<file path="src/rtl/cache_flush_sequencer_pkg.sv">
// rtl/cache_flush_sequencer_pkg.sv - shared cache-system types for the flush sequencer
// Purpose: flush phase encoding and default watchdog limits, imported as
//          CacheSystemTypes::* by the flush sequencer files.
// Ports:   none (package).
package CacheSystemTypes;

    typedef enum logic [1:0] {
        IDLE     = 2'd0,
        DC_FLUSH = 2'd1,
        IC_FLUSH = 2'd2,
        DONE     = 2'd3
    } CacheFlushPhase;

    localparam int CACHE_FLUSH_TIMEOUT_CYCLES = 4096;
    localparam int CACHE_FLUSH_TIMEOUT_WIDTH  = 13;

endpackage

</file>
<file path="src/rtl/cache_flush_sequencer_if.sv">
// rtl/cache_flush_sequencer_if.sv - cache-flush handshake bundle
// Purpose: groups the flush request/complete handshake between
//          MemoryExecutionStage, the CacheFlushManager and the two caches.
// Modports:
//   CacheFlushManager - responder (the flush sequencer): takes cacheFlushReq and
//                       sub-cache completes, drives cache requests, complete,
//                       busy and (with RSD_CACHE_FLUSH_TIMEOUT_EN) flushError.
//   Requester         - the opposite side (pipeline + caches).
// Optional: RSD_CACHE_FLUSH_TIMEOUT_EN adds flushError.
interface cache_flush_sequencer_if;

    logic cacheFlushReq;
    logic cacheFlushComplete;
    logic dcFlushReq;
    logic dcFlushComplete;
    logic icFlushReq;
    logic icFlushComplete;
    logic flushBusy;
`ifdef RSD_CACHE_FLUSH_TIMEOUT_EN
    logic flushError;
`endif

    modport CacheFlushManager (
`ifdef RSD_CACHE_FLUSH_TIMEOUT_EN
        output flushError,
`endif
        input  cacheFlushReq,
        input  dcFlushComplete,
        input  icFlushComplete,
        output cacheFlushComplete,
        output dcFlushReq,
        output icFlushReq,
        output flushBusy
    );

    modport Requester (
`ifdef RSD_CACHE_FLUSH_TIMEOUT_EN
        input  flushError,
`endif
        output cacheFlushReq,
        output dcFlushComplete,
        output icFlushComplete,
        input  cacheFlushComplete,
        input  dcFlushReq,
        input  icFlushReq,
        input  flushBusy
    );

endinterface

</file>
<file path="src/rtl/cache_flush_sequencer_watchdog.sv">
// rtl/cache_flush_sequencer_watchdog.sv - per-phase flush watchdog counter
// Purpose: module cache_flush_watchdog counts cycles spent in one sub-cache
//          flush phase and flags expiry at TIMEOUT_CYCLES-1.
// Ports:
//   clk, rst - clock, synchronous active-low reset
//   clr      - restart the count at 0 (phase entry)
//   en       - count this cycle (inside a flush phase)
//   expire   - current count equals TIMEOUT_CYCLES-1
module cache_flush_watchdog #(
    parameter int TIMEOUT_CYCLES = 4096,
    parameter int TIMEOUT_WIDTH  = 13
) (
    input  logic clk,
    input  logic rst,
    input  logic clr,
    input  logic en,
    output logic expire
);

    localparam logic [TIMEOUT_WIDTH-1:0] LAST = TIMEOUT_WIDTH'(TIMEOUT_CYCLES - 1);

    logic [TIMEOUT_WIDTH-1:0] count_q, count_d;

    always_comb begin
        count_d = count_q;
        if (clr) begin
            count_d = '0;
        end else if (en) begin
            count_d = count_q + 1'b1;
        end
    end

    always_ff @(posedge clk) begin
        if (!rst) begin
            count_q <= '0;
        end else begin
            count_q <= count_d;
        end
    end

    // Taken from the register only so the FSM next-state logic stays loop-free.
    assign expire = (count_q == LAST);

endmodule

</file>
<file path="src/rtl/cache_flush_sequencer.sv">
// rtl/cache_flush_sequencer.sv - CacheFlushManager: serialised D-cache then I-cache flush
// Purpose: accepts a flush request pulse, writes back/invalidates the D-cache,
//          then invalidates the I-cache, then pulses cacheFlushComplete once.
//          Requests arriving while busy coalesce into a single pending flush.
// Ports:
//   clk  - clock
//   rst  - synchronous active-low reset
//   port - cache_flush_sequencer_if.CacheFlushManager handshake bundle
// Optional: RSD_CACHE_FLUSH_TIMEOUT_EN adds a per-phase watchdog and a sticky
//           flushError; on expiry the flush is forced to DONE.
module cache_flush_sequencer
    import CacheSystemTypes::*;
#(
    parameter int TIMEOUT_CYCLES = CACHE_FLUSH_TIMEOUT_CYCLES,
    parameter int TIMEOUT_WIDTH  = CACHE_FLUSH_TIMEOUT_WIDTH
) (
    input  logic clk,
    input  logic rst,
    cache_flush_sequencer_if.CacheFlushManager port
);

    // Elaboration-time sanity: the counter must be able to hold TIMEOUT_CYCLES-1.
    if ((TIMEOUT_CYCLES < 2) || ((64'd1 << TIMEOUT_WIDTH) <= 64'(TIMEOUT_CYCLES))) begin : g_bad_timeout_cfg
        CacheFlushPhase invalid_timeout_configuration;
    end

    CacheFlushPhase state_q, state_d;
    logic pending_q, pending_d;
    logic dc_req_q, ic_req_q, complete_q, busy_q;

`ifdef RSD_CACHE_FLUSH_TIMEOUT_EN
    logic error_q, error_d;
    logic wd_clr, wd_en, wd_expire;

    // Restart on entry into either sub-cache phase, count while inside one.
    assign wd_clr = (state_d != state_q) && ((state_d == DC_FLUSH) || (state_d == IC_FLUSH));
    assign wd_en  = (state_q == DC_FLUSH) || (state_q == IC_FLUSH);

    cache_flush_watchdog #(
        .TIMEOUT_CYCLES (TIMEOUT_CYCLES),
        .TIMEOUT_WIDTH  (TIMEOUT_WIDTH)
    ) u_watchdog (
        .clk    (clk),
        .rst    (rst),
        .clr    (wd_clr),
        .en     (wd_en),
        .expire (wd_expire)
    );
`endif

    always_comb begin
        state_d   = state_q;
        pending_d = pending_q;
`ifdef RSD_CACHE_FLUSH_TIMEOUT_EN
        error_d   = error_q;
`endif
        // Any request seen while a flush is in flight (DONE included) folds
        // into one pending flush.
        if ((state_q != IDLE) && port.cacheFlushReq) begin
            pending_d = 1'b1;
        end
        case (state_q)
            IDLE: begin
                if (port.cacheFlushReq || pending_q) begin
                    state_d   = DC_FLUSH;
                    pending_d = 1'b0;
                end
            end
            DC_FLUSH: begin
                if (port.dcFlushComplete) begin
                    state_d = IC_FLUSH;
`ifdef RSD_CACHE_FLUSH_TIMEOUT_EN
                end else if (wd_expire) begin
                    state_d = DONE;
                    error_d = 1'b1;
`endif
                end
            end
            IC_FLUSH: begin
                if (port.icFlushComplete) begin
                    state_d = DONE;
`ifdef RSD_CACHE_FLUSH_TIMEOUT_EN
                end else if (wd_expire) begin
                    state_d = DONE;
                    error_d = 1'b1;
`endif
                end
            end
            DONE: begin
                state_d = IDLE;
            end
            default: begin
                state_d = IDLE;
            end
        endcase
    end

    // Outputs are registered decodes of the next state, so they line up with
    // state_q and never see an input combinationally.
    always_ff @(posedge clk) begin
        if (!rst) begin
            state_q    <= IDLE;
            pending_q  <= 1'b0;
            dc_req_q   <= 1'b0;
            ic_req_q   <= 1'b0;
            complete_q <= 1'b0;
            busy_q     <= 1'b0;
`ifdef RSD_CACHE_FLUSH_TIMEOUT_EN
            error_q    <= 1'b0;
`endif
        end else begin
            state_q    <= state_d;
            pending_q  <= pending_d;
            dc_req_q   <= (state_d == DC_FLUSH);
            ic_req_q   <= (state_d == IC_FLUSH);
            complete_q <= (state_d == DONE);
            busy_q     <= (state_d != IDLE);
`ifdef RSD_CACHE_FLUSH_TIMEOUT_EN
            error_q    <= error_d;
`endif
        end
    end

    assign port.dcFlushReq         = dc_req_q;
    assign port.icFlushReq         = ic_req_q;
    assign port.cacheFlushComplete = complete_q;
    assign port.flushBusy          = busy_q;
`ifdef RSD_CACHE_FLUSH_TIMEOUT_EN
    assign port.flushError         = error_q;
`endif

endmodule

</file>
<file path="src/flat_wrapper.sv">
// flat-port wrapper written by rule: the top's interface ports become plain ports
module cache_flush_sequencer_flat import CacheSystemTypes::*;
#(
    parameter int TIMEOUT_CYCLES = CACHE_FLUSH_TIMEOUT_CYCLES,
    parameter int TIMEOUT_WIDTH  = CACHE_FLUSH_TIMEOUT_WIDTH
)
  (clk, rst, port_cacheFlushReq, port_dcFlushComplete, port_icFlushComplete, port_cacheFlushComplete, port_dcFlushReq, port_icFlushReq, port_flushBusy);
  cache_flush_sequencer_if port_i ();
  input  logic clk;
  input  logic rst;
  input wire logic [$bits(port_i.cacheFlushReq)-1:0] port_cacheFlushReq;
  input wire logic [$bits(port_i.dcFlushComplete)-1:0] port_dcFlushComplete;
  input wire logic [$bits(port_i.icFlushComplete)-1:0] port_icFlushComplete;
  output wire logic [$bits(port_i.cacheFlushComplete)-1:0] port_cacheFlushComplete;
  output wire logic [$bits(port_i.dcFlushReq)-1:0] port_dcFlushReq;
  output wire logic [$bits(port_i.icFlushReq)-1:0] port_icFlushReq;
  output wire logic [$bits(port_i.flushBusy)-1:0] port_flushBusy;
  assign port_i.cacheFlushReq = port_cacheFlushReq;
  assign port_i.dcFlushComplete = port_dcFlushComplete;
  assign port_i.icFlushComplete = port_icFlushComplete;
  assign port_cacheFlushComplete = port_i.cacheFlushComplete;
  assign port_dcFlushReq = port_i.dcFlushReq;
  assign port_icFlushReq = port_i.icFlushReq;
  assign port_flushBusy = port_i.flushBusy;
  cache_flush_sequencer #(.TIMEOUT_CYCLES(TIMEOUT_CYCLES), .TIMEOUT_WIDTH(TIMEOUT_WIDTH)) u_core (.clk(clk), .rst(rst), .port(port_i));
endmodule
</file>
<file path="config.mk">
export PLATFORM = asap7
export DESIGN_NAME = cache_flush_sequencer_flat
export DESIGN_NICKNAME = d
export VERILOG_FILES = /design/src/rtl/cache_flush_sequencer_pkg.sv /design/src/rtl/cache_flush_sequencer_if.sv /design/src/rtl/cache_flush_sequencer_watchdog.sv /design/src/rtl/cache_flush_sequencer.sv /design/src/flat_wrapper.sv
export SDC_FILE = /design/constraint.sdc
export NUM_CORES = 1
export LEC_CHECK = 0
export BUFFER_PORTS_ARGS = -buffer_cell BUFx2_ASAP7_75t_R
export CORE_AREA = 1 1 5.1 5.3
export CORNER = TC
export DETAILED_ROUTE_END_ITERATION = 10
export DIE_AREA = 0 0 6.1 6.3
export GPL_TIMING_DRIVEN = 1
export MAX_ROUTING_LAYER = M5
export PLACE_DENSITY_LB_ADDON = 0.08
export SLEW_MARGIN = 20
export SYNTH_ARGS = -nofsm -noshare
export SYNTH_HDL_FRONTEND = slang
export SYNTH_SLANG_ARGS = --single-unit
</file>
<file path="constraint.sdc">
# times in ps, capacitances in fF
create_clock -name clk -period 300 [get_ports clk]
set_clock_uncertainty 20 [all_clocks]
set_input_delay 60 -clock clk [delete_from_list [all_inputs] [get_ports clk]]
set_output_delay 60 -clock clk [all_outputs]
set_load 0.5 [all_outputs]
</file>
Word-level counts from Yosys, hierarchy flattened
Index checks and enable logic that the tools add are counted.
{"block": "classes", "muxes": 7, "n_eq_ne": 6, "reduce_logical": 5}
{"cell": "equality test 2 bit (second input constant)", "n": 4}
{"cell": "case mux 2 bit (4 select lines)", "n": 1}
{"cell": "2-to-1 mux 2 bit", "n": 3}
{"cell": "equality test 2 x 1 -> 1 bit (second input constant)", "n": 2}
{"cell": "nonzero test 2 bit", "n": 2}
{"cell": "2-to-1 mux 1 bit", "n": 3}
{"cell": "zero test 2 bit", "n": 1}
{"cell": "logical AND 1 bit", "n": 1}
{"cell": "logical OR 1 bit", "n": 1}
{"block": "word_totals", "out_inout_bits": 4, "input_bits": 5, "ff_bits": 7}

Longest topological paths before layout
Gate-level depths: netlist (run 1).
{"block": "logic_depth", "ltp_word": 5, "mapped_depth": 3}

Least setup slack after synthesis (run 1)
OpenSTA, ideal clock, no wires.
{"block": "synth_path", "path_type": "register to register", "start": "register u_core.state_q[0]", "end": "register u_core.state_q[0]", "synth_period_minus_slack_ps": 170.4, "t_required_ps": 263.0, "slack_ps": 129.6, "n_path_buf": 0, "stages_incl_launch_ff": 4, "t_arrival_ps": 133.5, "setup_time_ps": 17.0, "path_cell_list": "DFFHQNx1 -> INVx2 -> AND4x2 -> AO21x2"}
{"block": "synth_between", "elab_chain_cells": 2, "elab_cells_between_ends": 8, "classes_between": "3 x eq/ne; 4 x mux; 1 x reduce/logical"}
{"element": "start, declared", "line_no": "cache_flush_sequencer.sv:27", "source": "CacheFlushPhase state_q, state_d;"}
{"element": "start signal, assigned", "line_no": "cache_flush_sequencer.sv:112", "source": "state_q <= state_d;"}
{"element": "equality test 2 bit (tied with other cells)", "line_no": "cache_flush_sequencer.sv:62", "source": "case (state_q)"}
{"element": "case mux 2 bit (4 select lines) *", "line_no": "cache_flush_sequencer.sv:62"}
Every way passes the cells marked *; elsewhere a longest branch is shown, timed or not.
A chain may end at the register's enable or synchronous reset.

Worst setup path in the final report (run 1)
{"block": "layout_path", "start": "register u_core.dc_req_q, in the netlist u_core.port.dcFlushReq", "end": "output port port_dcFlushReq"}
{"element": "start, declared", "line_no": "cache_flush_sequencer.sv:29", "source": "logic dc_req_q, ic_req_q, complete_q, busy_q;"}
{"element": "start signal, assigned", "line_no": "cache_flush_sequencer.sv:114", "source": "dc_req_q <= (state_d == DC_FLUSH);"}
{"element": "end, declared", "line_no": "flat_wrapper.sv:15", "source": "output wire logic [$bits(port_i.dcFlushReq)-1:0] port_dcFlushReq;"}
No word-level cell between the ends.

==> results of run 1 <==
layout by cell type (no fill, tap or decap):
master and count:
BUFx2 12, INVx1 7, DFFHQNx1 7, OA21x2 4, OA211x2 3, AND3x1 3
AO21x2 2, INVx2 1, AND4x2 1, NAND2x1 1, INVx3 1, AND2x2 1
OR3x1 1
sequential cells by signal, summed over array words and instances, names as in the netlist:
signal and flops:
u_core.port.flushBusy 1, u_core.port.cacheFlushComplete 1, u_core.port.dcFlushReq 1, u_core.pending_q 1
u_core.port.icFlushReq 1, u_core.state_q 2
synthesized netlist by cell type, drive strengths merged:
cell	number
NAND2	1
OA21	4
AO21	2
OR3	1
OA211	3
AND2	1
AND4	1
AND3	3
DFFHQN	7
INV	9
worst max-delay path by stage:
stage,startpoint,to,cells after the start
after global placement,rst,u_core.port.dcFlushReq$_SDFF_PN0_,3
after CTS,u_core.port.dcFlushReq$_SDFF_PN0_,port_dcFlushReq,2
after floorplan,u_core.state_q[0]$_SDFF_PN0_,u_core.state_q[0]$_SDFF_PN0_,3
final,u_core.port.dcFlushReq$_SDFF_PN0_,port_dcFlushReq,2
after global routing,u_core.port.dcFlushReq$_SDFF_PN0_,port_dcFlushReq,2
after detailed placement,rst,u_core.port.dcFlushReq$_SDFF_PN0_,3
worst reg2reg max path, stage by stage, from the launching register on:
cell      delay, ps
DFFHQNx1         76
OA211x2          54
AO21x2           24
routing by layer:
metal / vias to the layer above / global-route usage, % / wire (um)
M3: 20 / 4.07 / 28
M2: 138 / 4.81 / 25
M6: 0 / - / 0
M4: 5 / 2.52 / 10
M5: 0 / 1.41 / 2
M1: 128 / - / -
M7: - / - / 0
cell type report:
cell class              count  area share [%]
repair buffers              8            10.0
flip-flops and latches      7            35.0
multi-input cells          16            27.5
clock buffers               4            5.00
well taps                  30            15.0
inverters                   9            7.50
stage by stage:
stage	hold slack (ps)	power (mW)	cell area (um2)	worst slack (ps)
after floorplan	41.9	0.0430	4.08	130
after global placement	58.1	0.0468	5.54	121
after detailed placement	58.0	0.0468	5.54	122
after CTS	21.9	0.0702	5.83	105
after global routing	22.4	0.0720	5.83	101
final	22.4	0.0697	5.83	106
cell families (layout without fill, tap and decap cells):
logic type / Yosys count / after routing
AND/OR/NAND/NOR: 7 / 7
flip-flops: 7 / 7
AO/OA/AOI/OAI: 9 / 9
buffers and inverters: 9 / 21
report_power, final:
part / switching [mW] / total [mW] / internal, mW
registers: 0.00240 / 0.0341 / 0.0317
logic: 0.00449 / 0.0118 / 0.00728
clock network: 0.0104 / 0.0238 / 0.0134
==> impl_metrics.py, run 1 <==
metrics = {
    "layout": {
        "drive_gt1_share_pct": 56.8,
        "syn2layout_area_growth_pct": 42.9,
        "multiInputGateArea_um2": 1.60,
        "final_cell_count_no_fill": 74,
        "final_util_pct": 35.6,
        "fill_cells": 94,
        "layout.nets": 50,
        "n_antenna_cell": 0,
        "register_area_um2": 2.04,
    },
    "clocking": {
        "path_clk_slew_ps": 16,
        "cts_tree": "built",
        "holdBufCountCts": 0,
        "h-tree-depth": 1,
        "cts_sinks": 7,
        "cts_setup_buffers": 0,
        "cts_root_buf": "BUFx2",
        "cts.path.max_buffers": 2,
        "post_cts_resized": 0,
        "clk_latency_ps": 37,
        "cts_inserted_buffers": 3,
    },
    "setup_path": {
        "crit_chain": "INVx1 > BUFx2",
        "worst-path-buf-inv": 2,
        "r2r-end": "u_core.port.dcFlushReq$_SDFF_PN0_",
        "critPathArrivalTime_ps": 114,
        "cp-end-kind": "output pin",
        "cp_slowest_cell": "DFFHQNx1",
        "cp.required_ps": 220,
        "cp_slowest_stage_delay_ps": 50,
        "start_kind": "flip-flop",
        "path_delay_family": "flip-flops",
        "r2r_cells": 2,
        "reg2reg_from": "u_core.state_q[1]$_SDFF_PN0_",
        "cp_max_fo": 1,
        "r2r_slack_ps": 123,
        "path_class": "reg -> out",
    },
    "synth": {
        "synth_comb_area_leader": "compound AO/OA/AOI/OAI gates",
        "yosys-top-cells-area": "DFFHQNx1 (50%), OA21x2 (10%), OA211x2 (8.6%)",
        "avgSynthCellArea_um2": 0.128,
        "seq_area_frac_synth_pct": 50.0,
        "synthXorXnorAreaFrac_pct": 0,
        "syn_area_um2": 4.08,
        "synth_cells": 32,
        "synth_cell_types": 12,
        "synth-warning-count": 1,
        "yosys.area_share.simple_pct": 15.7,
        "synth_compound_area_share_pct": 23.6,
        "synth_top_area_cell": "DFFHQNx1",
        "synth_top_area_share_pct": 50.0,
        "syn_nets": 37,
        "yosys.area_share.adder_pct": 0,
        "ys_ff_latch": 7,
    },
    "pwr": {
        "power.leakage_nw": 4.59,
        "ir_drop_uv": 2330,
        "power_density_nw_per_um2": 11900,
    },
    "floorplanning": {
        "rows": 15,
        "core-area_um2": 16.4,
        "initial_core_util_pct": 24.9,
        "dieArea_um2": 38.4,
        "die_w_um": 6.10,
        "ios": 9,
        "die_y_um": 6.30,
    },
    "detailed_routing": {
        "wire_per_inst_um": 0.878,
        "drc_errors": 0,
        "drt_wl_total_um": 65,
        "firstDrtPassIters": 1,
        "viasPerCell": 3.93,
        "via_count": 291,
        "drt_iter0_drc": 0,
        "antenna_left": 0,
    },
    "flow_run": {
        "cap_viol_max_count": 0,
    },
    "worst_hold_path": {
        "hold_start": "port_icFlushComplete",
        "hold_depth": 2,
        "min_path_type": "in -> reg",
        "whs_endpoint": "u_core.port.cacheFlushComplete$_SDFF_PN0_",
    },
    "global_routing": {
        "grt.total_usage_pct": 3.30,
        "grt_max_degree": 9,
        "grt_pass1_vias": 302,
        "grt_first_pass_wirelength_um": 117,
        "grt-ovfl-total": 0,
    },
    "timing": {
        "period_share_pct": 64.6,
        "tightest_slew_ps": 65.5,
        "slew_violations": 0,
        "max_freq_mhz": 5160,
        "fin_tns_setup_ps": 0,
        "setup_violations": 0,
        "final-hold-violation-count": 0,
        "rsz0062_at_grt": "false",
        "timing.slew.headroom_pct": 79.5,
        "fin_crit_ps": 194,
    },
    "placement": {
        "dp_hpwl_um": 52,
        "dp_cells": 70,
        "port_buffers": 8,
        "globalplace.congestion": 0.496,
    },
    "status": {
        "status": "completed",
    },
}
Note: power is estimated with default switching activity, not from simulation.
==> run 2: changes to the inputs <==
Clock period 300 ps to 160 ps, I/O delays scaled along.
==> run 2 against run 1 <==
- the flow now finishes with violations (setup timing)
- critical path type is now reg -> reg
- sequential power increased by 88%
- via count rose by 3.8%
- first-iteration DRC count increased by 2
==> impl_metrics.py, run 2 (synthesized netlist as in run 1, its figures left out) <==
metrics = {
    "floorplanning": {
        "die_y_um": 6.30,
        "ios": 9,
        "initial_core_util_pct": 24.9,
        "core-area_um2": 16.4,
        "rows": 15,
        "dieArea_um2": 38.4,
        "die_w_um": 6.10,
    },
    "clocking": {
        "cts_tree": "built",
        "clk_latency_ps": 38,
        "cts_root_buf": "BUFx2",
        "h-tree-depth": 1,
        "cts_sinks": 7,
        "cts.path.max_buffers": 2,
        "path_clk_slew_ps": 16,
        "cts_inserted_buffers": 3,
    },
    "layout": {
        "layout_commonest_cell": "BUFx2",
        "layout.nets": 54,
        "syn2layout_area_growth_pct": 56.1,
        "largest_reg_flops": 2,
        "n_antenna_cell": 0,
        "final_cell_mix": "BUFx2 (9), INVx1 (7), BUFx3 (6), DFFHQNx1 (5), OA21x2 (4)",
        "regMostFlops": "u_core.state_q",
        "drive_gt1_share_pct": 64.6,
    },
    "detailed_routing": {
        "wire_per_inst_um": 0.897,
        "drc_errors": 0,
        "antenna_left": 0,
        "drt_iter0_drc": 2,
        "routed.top_layer": "M5",
        "viasPerCell": 3.87,
        "via_count": 302,
        "drt_wl_total_um": 70,
        "wl_m3_um": 29,
        "wl_m2_um": 29,
        "firstDrtPassIters": 2,
        "wl_m4_um": 9,
    },
    "status": {
        "violations": "setup timing",
        "status": "finished, violations left",
    },
    "global_routing": {
        "grt_first_pass_wirelength_um": 123,
        "grt_pass1_vias": 330,
        "grt-ovfl-total": 0,
        "grt_max_degree": 9,
        "grt.total_usage_pct": 3.40,
    },
    "setup_path": {
        "critPathArrivalTime_ps": 177,
        "cp_max_fo": 5,
        "path_class": "reg -> reg",
        "cp-end-kind": "flip-flop",
        "r2r_slack_ps": -12,
        "cp.required_ps": 165,
        "start_kind": "flip-flop",
    },
    "flow_run": {
        "cap_viol_max_count": 0,
    },
    "placement": {
        "port_buffers": 8,
        "globalplace.congestion": 0.495,
    },
    "worst_hold_path": {
        "min_path_type": "in -> reg",
    },
    "pwr": {
        "ir_drop_uv": 2910,
        "total_power_mw": 0.139,
        "power_density_nw_per_um2": 21800,
        "power.leakage_nw": 5.66,
    },
    "timing": {
        "timing.slew.headroom_pct": 87.2,
        "worst_slack_ps": -12.2,
        "period_share_pct": 108,
        "fin_crit_ps": 172,
        "max_freq_mhz": 5810,
        "setup_violations": 11,
        "slew_violations": 0,
        "final-hold-violation-count": 0,
        "rsz0062_at_grt": "true",
        "tightest_slew_ps": 41.1,
        "hold_slack_ps": 1.80,
    },
}
-- run 2: layer usage --
| layer | up-vias | track usage (%) |
|---|---|---|
| M1 | 136 | - |
| M2 | 144 | 5.13 |
| M7 | - | - |
| M3 | 17 | 4.31 |
| M4 | 5 | 1.95 |
| M5 | 0 | 1.74 |
| M6 | 0 | - |
-- run 2: worst max-delay path, cell delays in order, from the launching register on --
cell      delay [ps]
DFFHQNx2          72
INVx2             16
AND3x1            28
OA21x2            23
-- run 2: path summary, 6_finish.rpt --
path                                start                           end  depth (start not counted)
max          u_core.state_q[0]$_SDFF_PN0_  u_core.state_q[1]$_SDFF_PN0_                          3
max reg2reg  u_core.state_q[0]$_SDFF_PN0_  u_core.state_q[1]$_SDFF_PN0_                          3
min reg2reg   u_core.pending_q$_SDFF_PN0_   u_core.pending_q$_SDFF_PN0_                          2
min                                   rst  u_core.state_q[1]$_SDFF_PN0_                          2
-- run 2: report_power, final --
part           switching (mW)  internal [mW]  total (mW)
logic                  0.0105         0.0196      0.0301
clock network          0.0198         0.0251      0.0449
registers             0.00407         0.0600      0.0640
-- run 2: layout make-up --
| class | count | area [um2] |
|---|---|---|
| Tap cell | 30 | 0.875 |
| Multi-Input combinational cell | 16 | 1.66 |
| Fill cell | 94 | 10.0 |
| Sequential cell | 7 | 2.07 |
| Clock buffer | 4 | 0.292 |
| Inverter | 9 | 0.437 |
| Timing Repair Buffer | 12 | 1.04 |
-- run 2: what timing repair did --
item,CTS,global route
hold buffers,1,0
setup buffers,1,2
cloned,0,0
gates resized for setup,7,0
pin swaps,1,2
endpoints found under the hold margin,1,0
endpoints found under the setup margin,10,10
-- run 2: metrics by stage --
step / setup TNS, ps / worst slack [ps] / utilization, % / instances / cell area (um2)
final: -86.3 / -12.2 / 38.8 / 78 / 6.37
after CTS: -85.1 / -13.2 / 37.8 / 76 / 6.20
after global routing: -125 / -16.0 / 38.8 / 78 / 6.37
after detailed placement: -95.6 / -19.4 / 33.8 / 70 / 5.54
after global placement: -96.0 / -19.8 / 33.8 / 70 / 5.54
after floorplan: -49.1 / -10.3 / - / 32 / 4.08
==> run 3: changes to the inputs <==
Settings changed: CTS_CLUSTER_DIAMETER set to 8, SKIP_CTS_REPAIR_TIMING set to 1.
Clock period 160 ps to 170 ps, I/O delays scaled along.
==> run 3 against run 2 <==
- the flow still finishes with violations (setup timing)
- final area fell by 0.92%
- critical path depth fell by 1
- sequential cell count did not move
- sequential power fell by 5.8%
- wire length rose by 5.7%
- largest cell class unchanged
- largest power group unchanged
- highest routed layer unchanged
==> impl_metrics.py, run 3 (synthesized netlist as in run 1, its figures left out) <==
metrics = {
    "floorplanning": {
        "initial_core_util_pct": 24.9,
        "die_y_um": 6.30,
        "rows": 15,
        "ios": 9,
        "die_w_um": 6.10,
        "dieArea_um2": 38.4,
        "core-area_um2": 16.4,
    },
    "clocking": {
        "cts_tree": "built",
        "cts_sinks": 7,
        "h-tree-depth": 1,
        "path_clk_slew_ps": 16,
        "cts_inserted_buffers": 3,
        "cts.path.max_buffers": 2,
        "cts_root_buf": "BUFx2",
        "clk_latency_ps": 38,
    },
    "placement": {
        "place_ws_ps": -8.01,
        "dp_cells": 70,
        "dpl_cell_area_um2": 5.54,
        "globalplace.congestion": 0.489,
        "port_buffers": 8,
    },
    "status": {
        "violations": "setup timing",
        "status": "finished, violations left",
    },
    "timing": {
        "tightest_slew_ps": 43.7,
        "fin_tns_setup_ps": -7.36,
        "hold_slack_ps": 2.78,
        "max_freq_mhz": 5770,
        "final-hold-violation-count": 0,
        "worst_slack_ps": -3.20,
        "period_share_pct": 102,
        "fin_crit_ps": 173,
        "timing.slew.headroom_pct": 86.3,
        "rsz0062_at_grt": "true",
        "setup_violations": 4,
        "slew_violations": 0,
    },
    "layout": {
        "stdcell_area_um2": 6.31,
        "final_cell_mix": "BUFx2 (9), INVx1 (7), BUFx3 (7), DFFHQNx1 (5), OA21x2 (4)",
        "regMostFlops": "u_core.state_q",
        "n_antenna_cell": 0,
        "layout_commonest_cell": "BUFx2",
        "final_util_pct": 38.5,
        "final_cell_count_no_fill": 78,
        "syn2layout_area_growth_pct": 54.7,
        "drive_gt1_share_pct": 64.6,
        "largest_reg_flops": 2,
        "layout.nets": 54,
    },
    "setup_path": {
        "start_kind": "flip-flop",
        "crit_cells": 2,
        "reg2reg_from": "u_core.state_q[1]$_SDFF_PN0_",
        "crit_chain": "OA211x2 > AO21x2",
        "path_class": "reg -> reg",
        "r2r-end": "u_core.port.dcFlushReq$_SDFF_PN0_",
        "cp_max_fo": 7,
        "cp-startpoint": "u_core.state_q[1]$_SDFF_PN0_",
        "cp-end-kind": "flip-flop",
        "critPathArrivalTime_ps": 187,
        "worst-path-buf-inv": 0,
        "path_delay_family": "flip-flops",
        "endpoint": "u_core.port.dcFlushReq$_SDFF_PN0_",
        "cp_slowest_stage_delay_ps": 76,
        "cp.required_ps": 184,
        "r2r_slack_ps": -3,
        "cp_slowest_cell": "DFFHQNx2",
        "r2r_cells": 2,
    },
    "global_routing": {
        "grt-ovfl-total": 0,
        "grt.total_usage_pct": 3.38,
        "grt_first_pass_wirelength_um": 112,
        "grt_pass1_vias": 287,
        "grt_max_degree": 9,
    },
    "pwr": {
        "power.leakage_nw": 5.52,
        "total_power_mw": 0.130,
        "power_density_nw_per_um2": 20600,
        "ir_drop_uv": 3370,
    },
    "detailed_routing": {
        "antenna_left": 0,
        "wire_per_inst_um": 0.949,
        "viasPerCell": 4.23,
        "drt_wl_total_um": 74,
        "drt_iter0_drc": 2,
        "via_count": 330,
        "firstDrtPassIters": 2,
        "drc_errors": 0,
    },
    "worst_hold_path": {
        "min_path_type": "in -> reg",
    },
    "flow_run": {
        "cap_viol_max_count": 0,
    },
}
[run 3: routing by layer]
layer  GRT usage, %  routed length, um
M2             5.25                 28
M3             3.42                 30
M4             2.06                  9
M5             2.61                  5
M6                -                  0
M7                -                  0
[run 3: how the worst min path moves through the flow]
stage                         start                                        end  depth (start not counted)
3_3_place_gp   port_icFlushComplete  u_core.port.cacheFlushComplete$_SDFF_PN0_                          2
6_report                        rst               u_core.state_q[1]$_SDFF_PN0_                          2
2_1_floorplan  port_icFlushComplete  u_core.port.cacheFlushComplete$_SDFF_PN0_                          1
3_5_place_dp   port_icFlushComplete  u_core.port.cacheFlushComplete$_SDFF_PN0_                          2
4_1_cts        port_icFlushComplete  u_core.port.cacheFlushComplete$_SDFF_PN0_                          2
5_1_grt                         rst               u_core.state_q[1]$_SDFF_PN0_                          2
[run 3: final cells by class]
type                       count  area [um2]
multi-input combinational     16        1.66
tap                           30       0.875
inverter                       9       0.437
clock buffer                   4       0.292
fill                          88        10.1
sequential                     7        2.07
timing repair buffer          12       0.977
[run 3: where the power goes]
part	switching (mW)	internal, mW	leakage [nW]
logic	0.00969	0.0174	3.57
registers	0.00389	0.0564	1.68
clock network	0.0187	0.0237	0.273
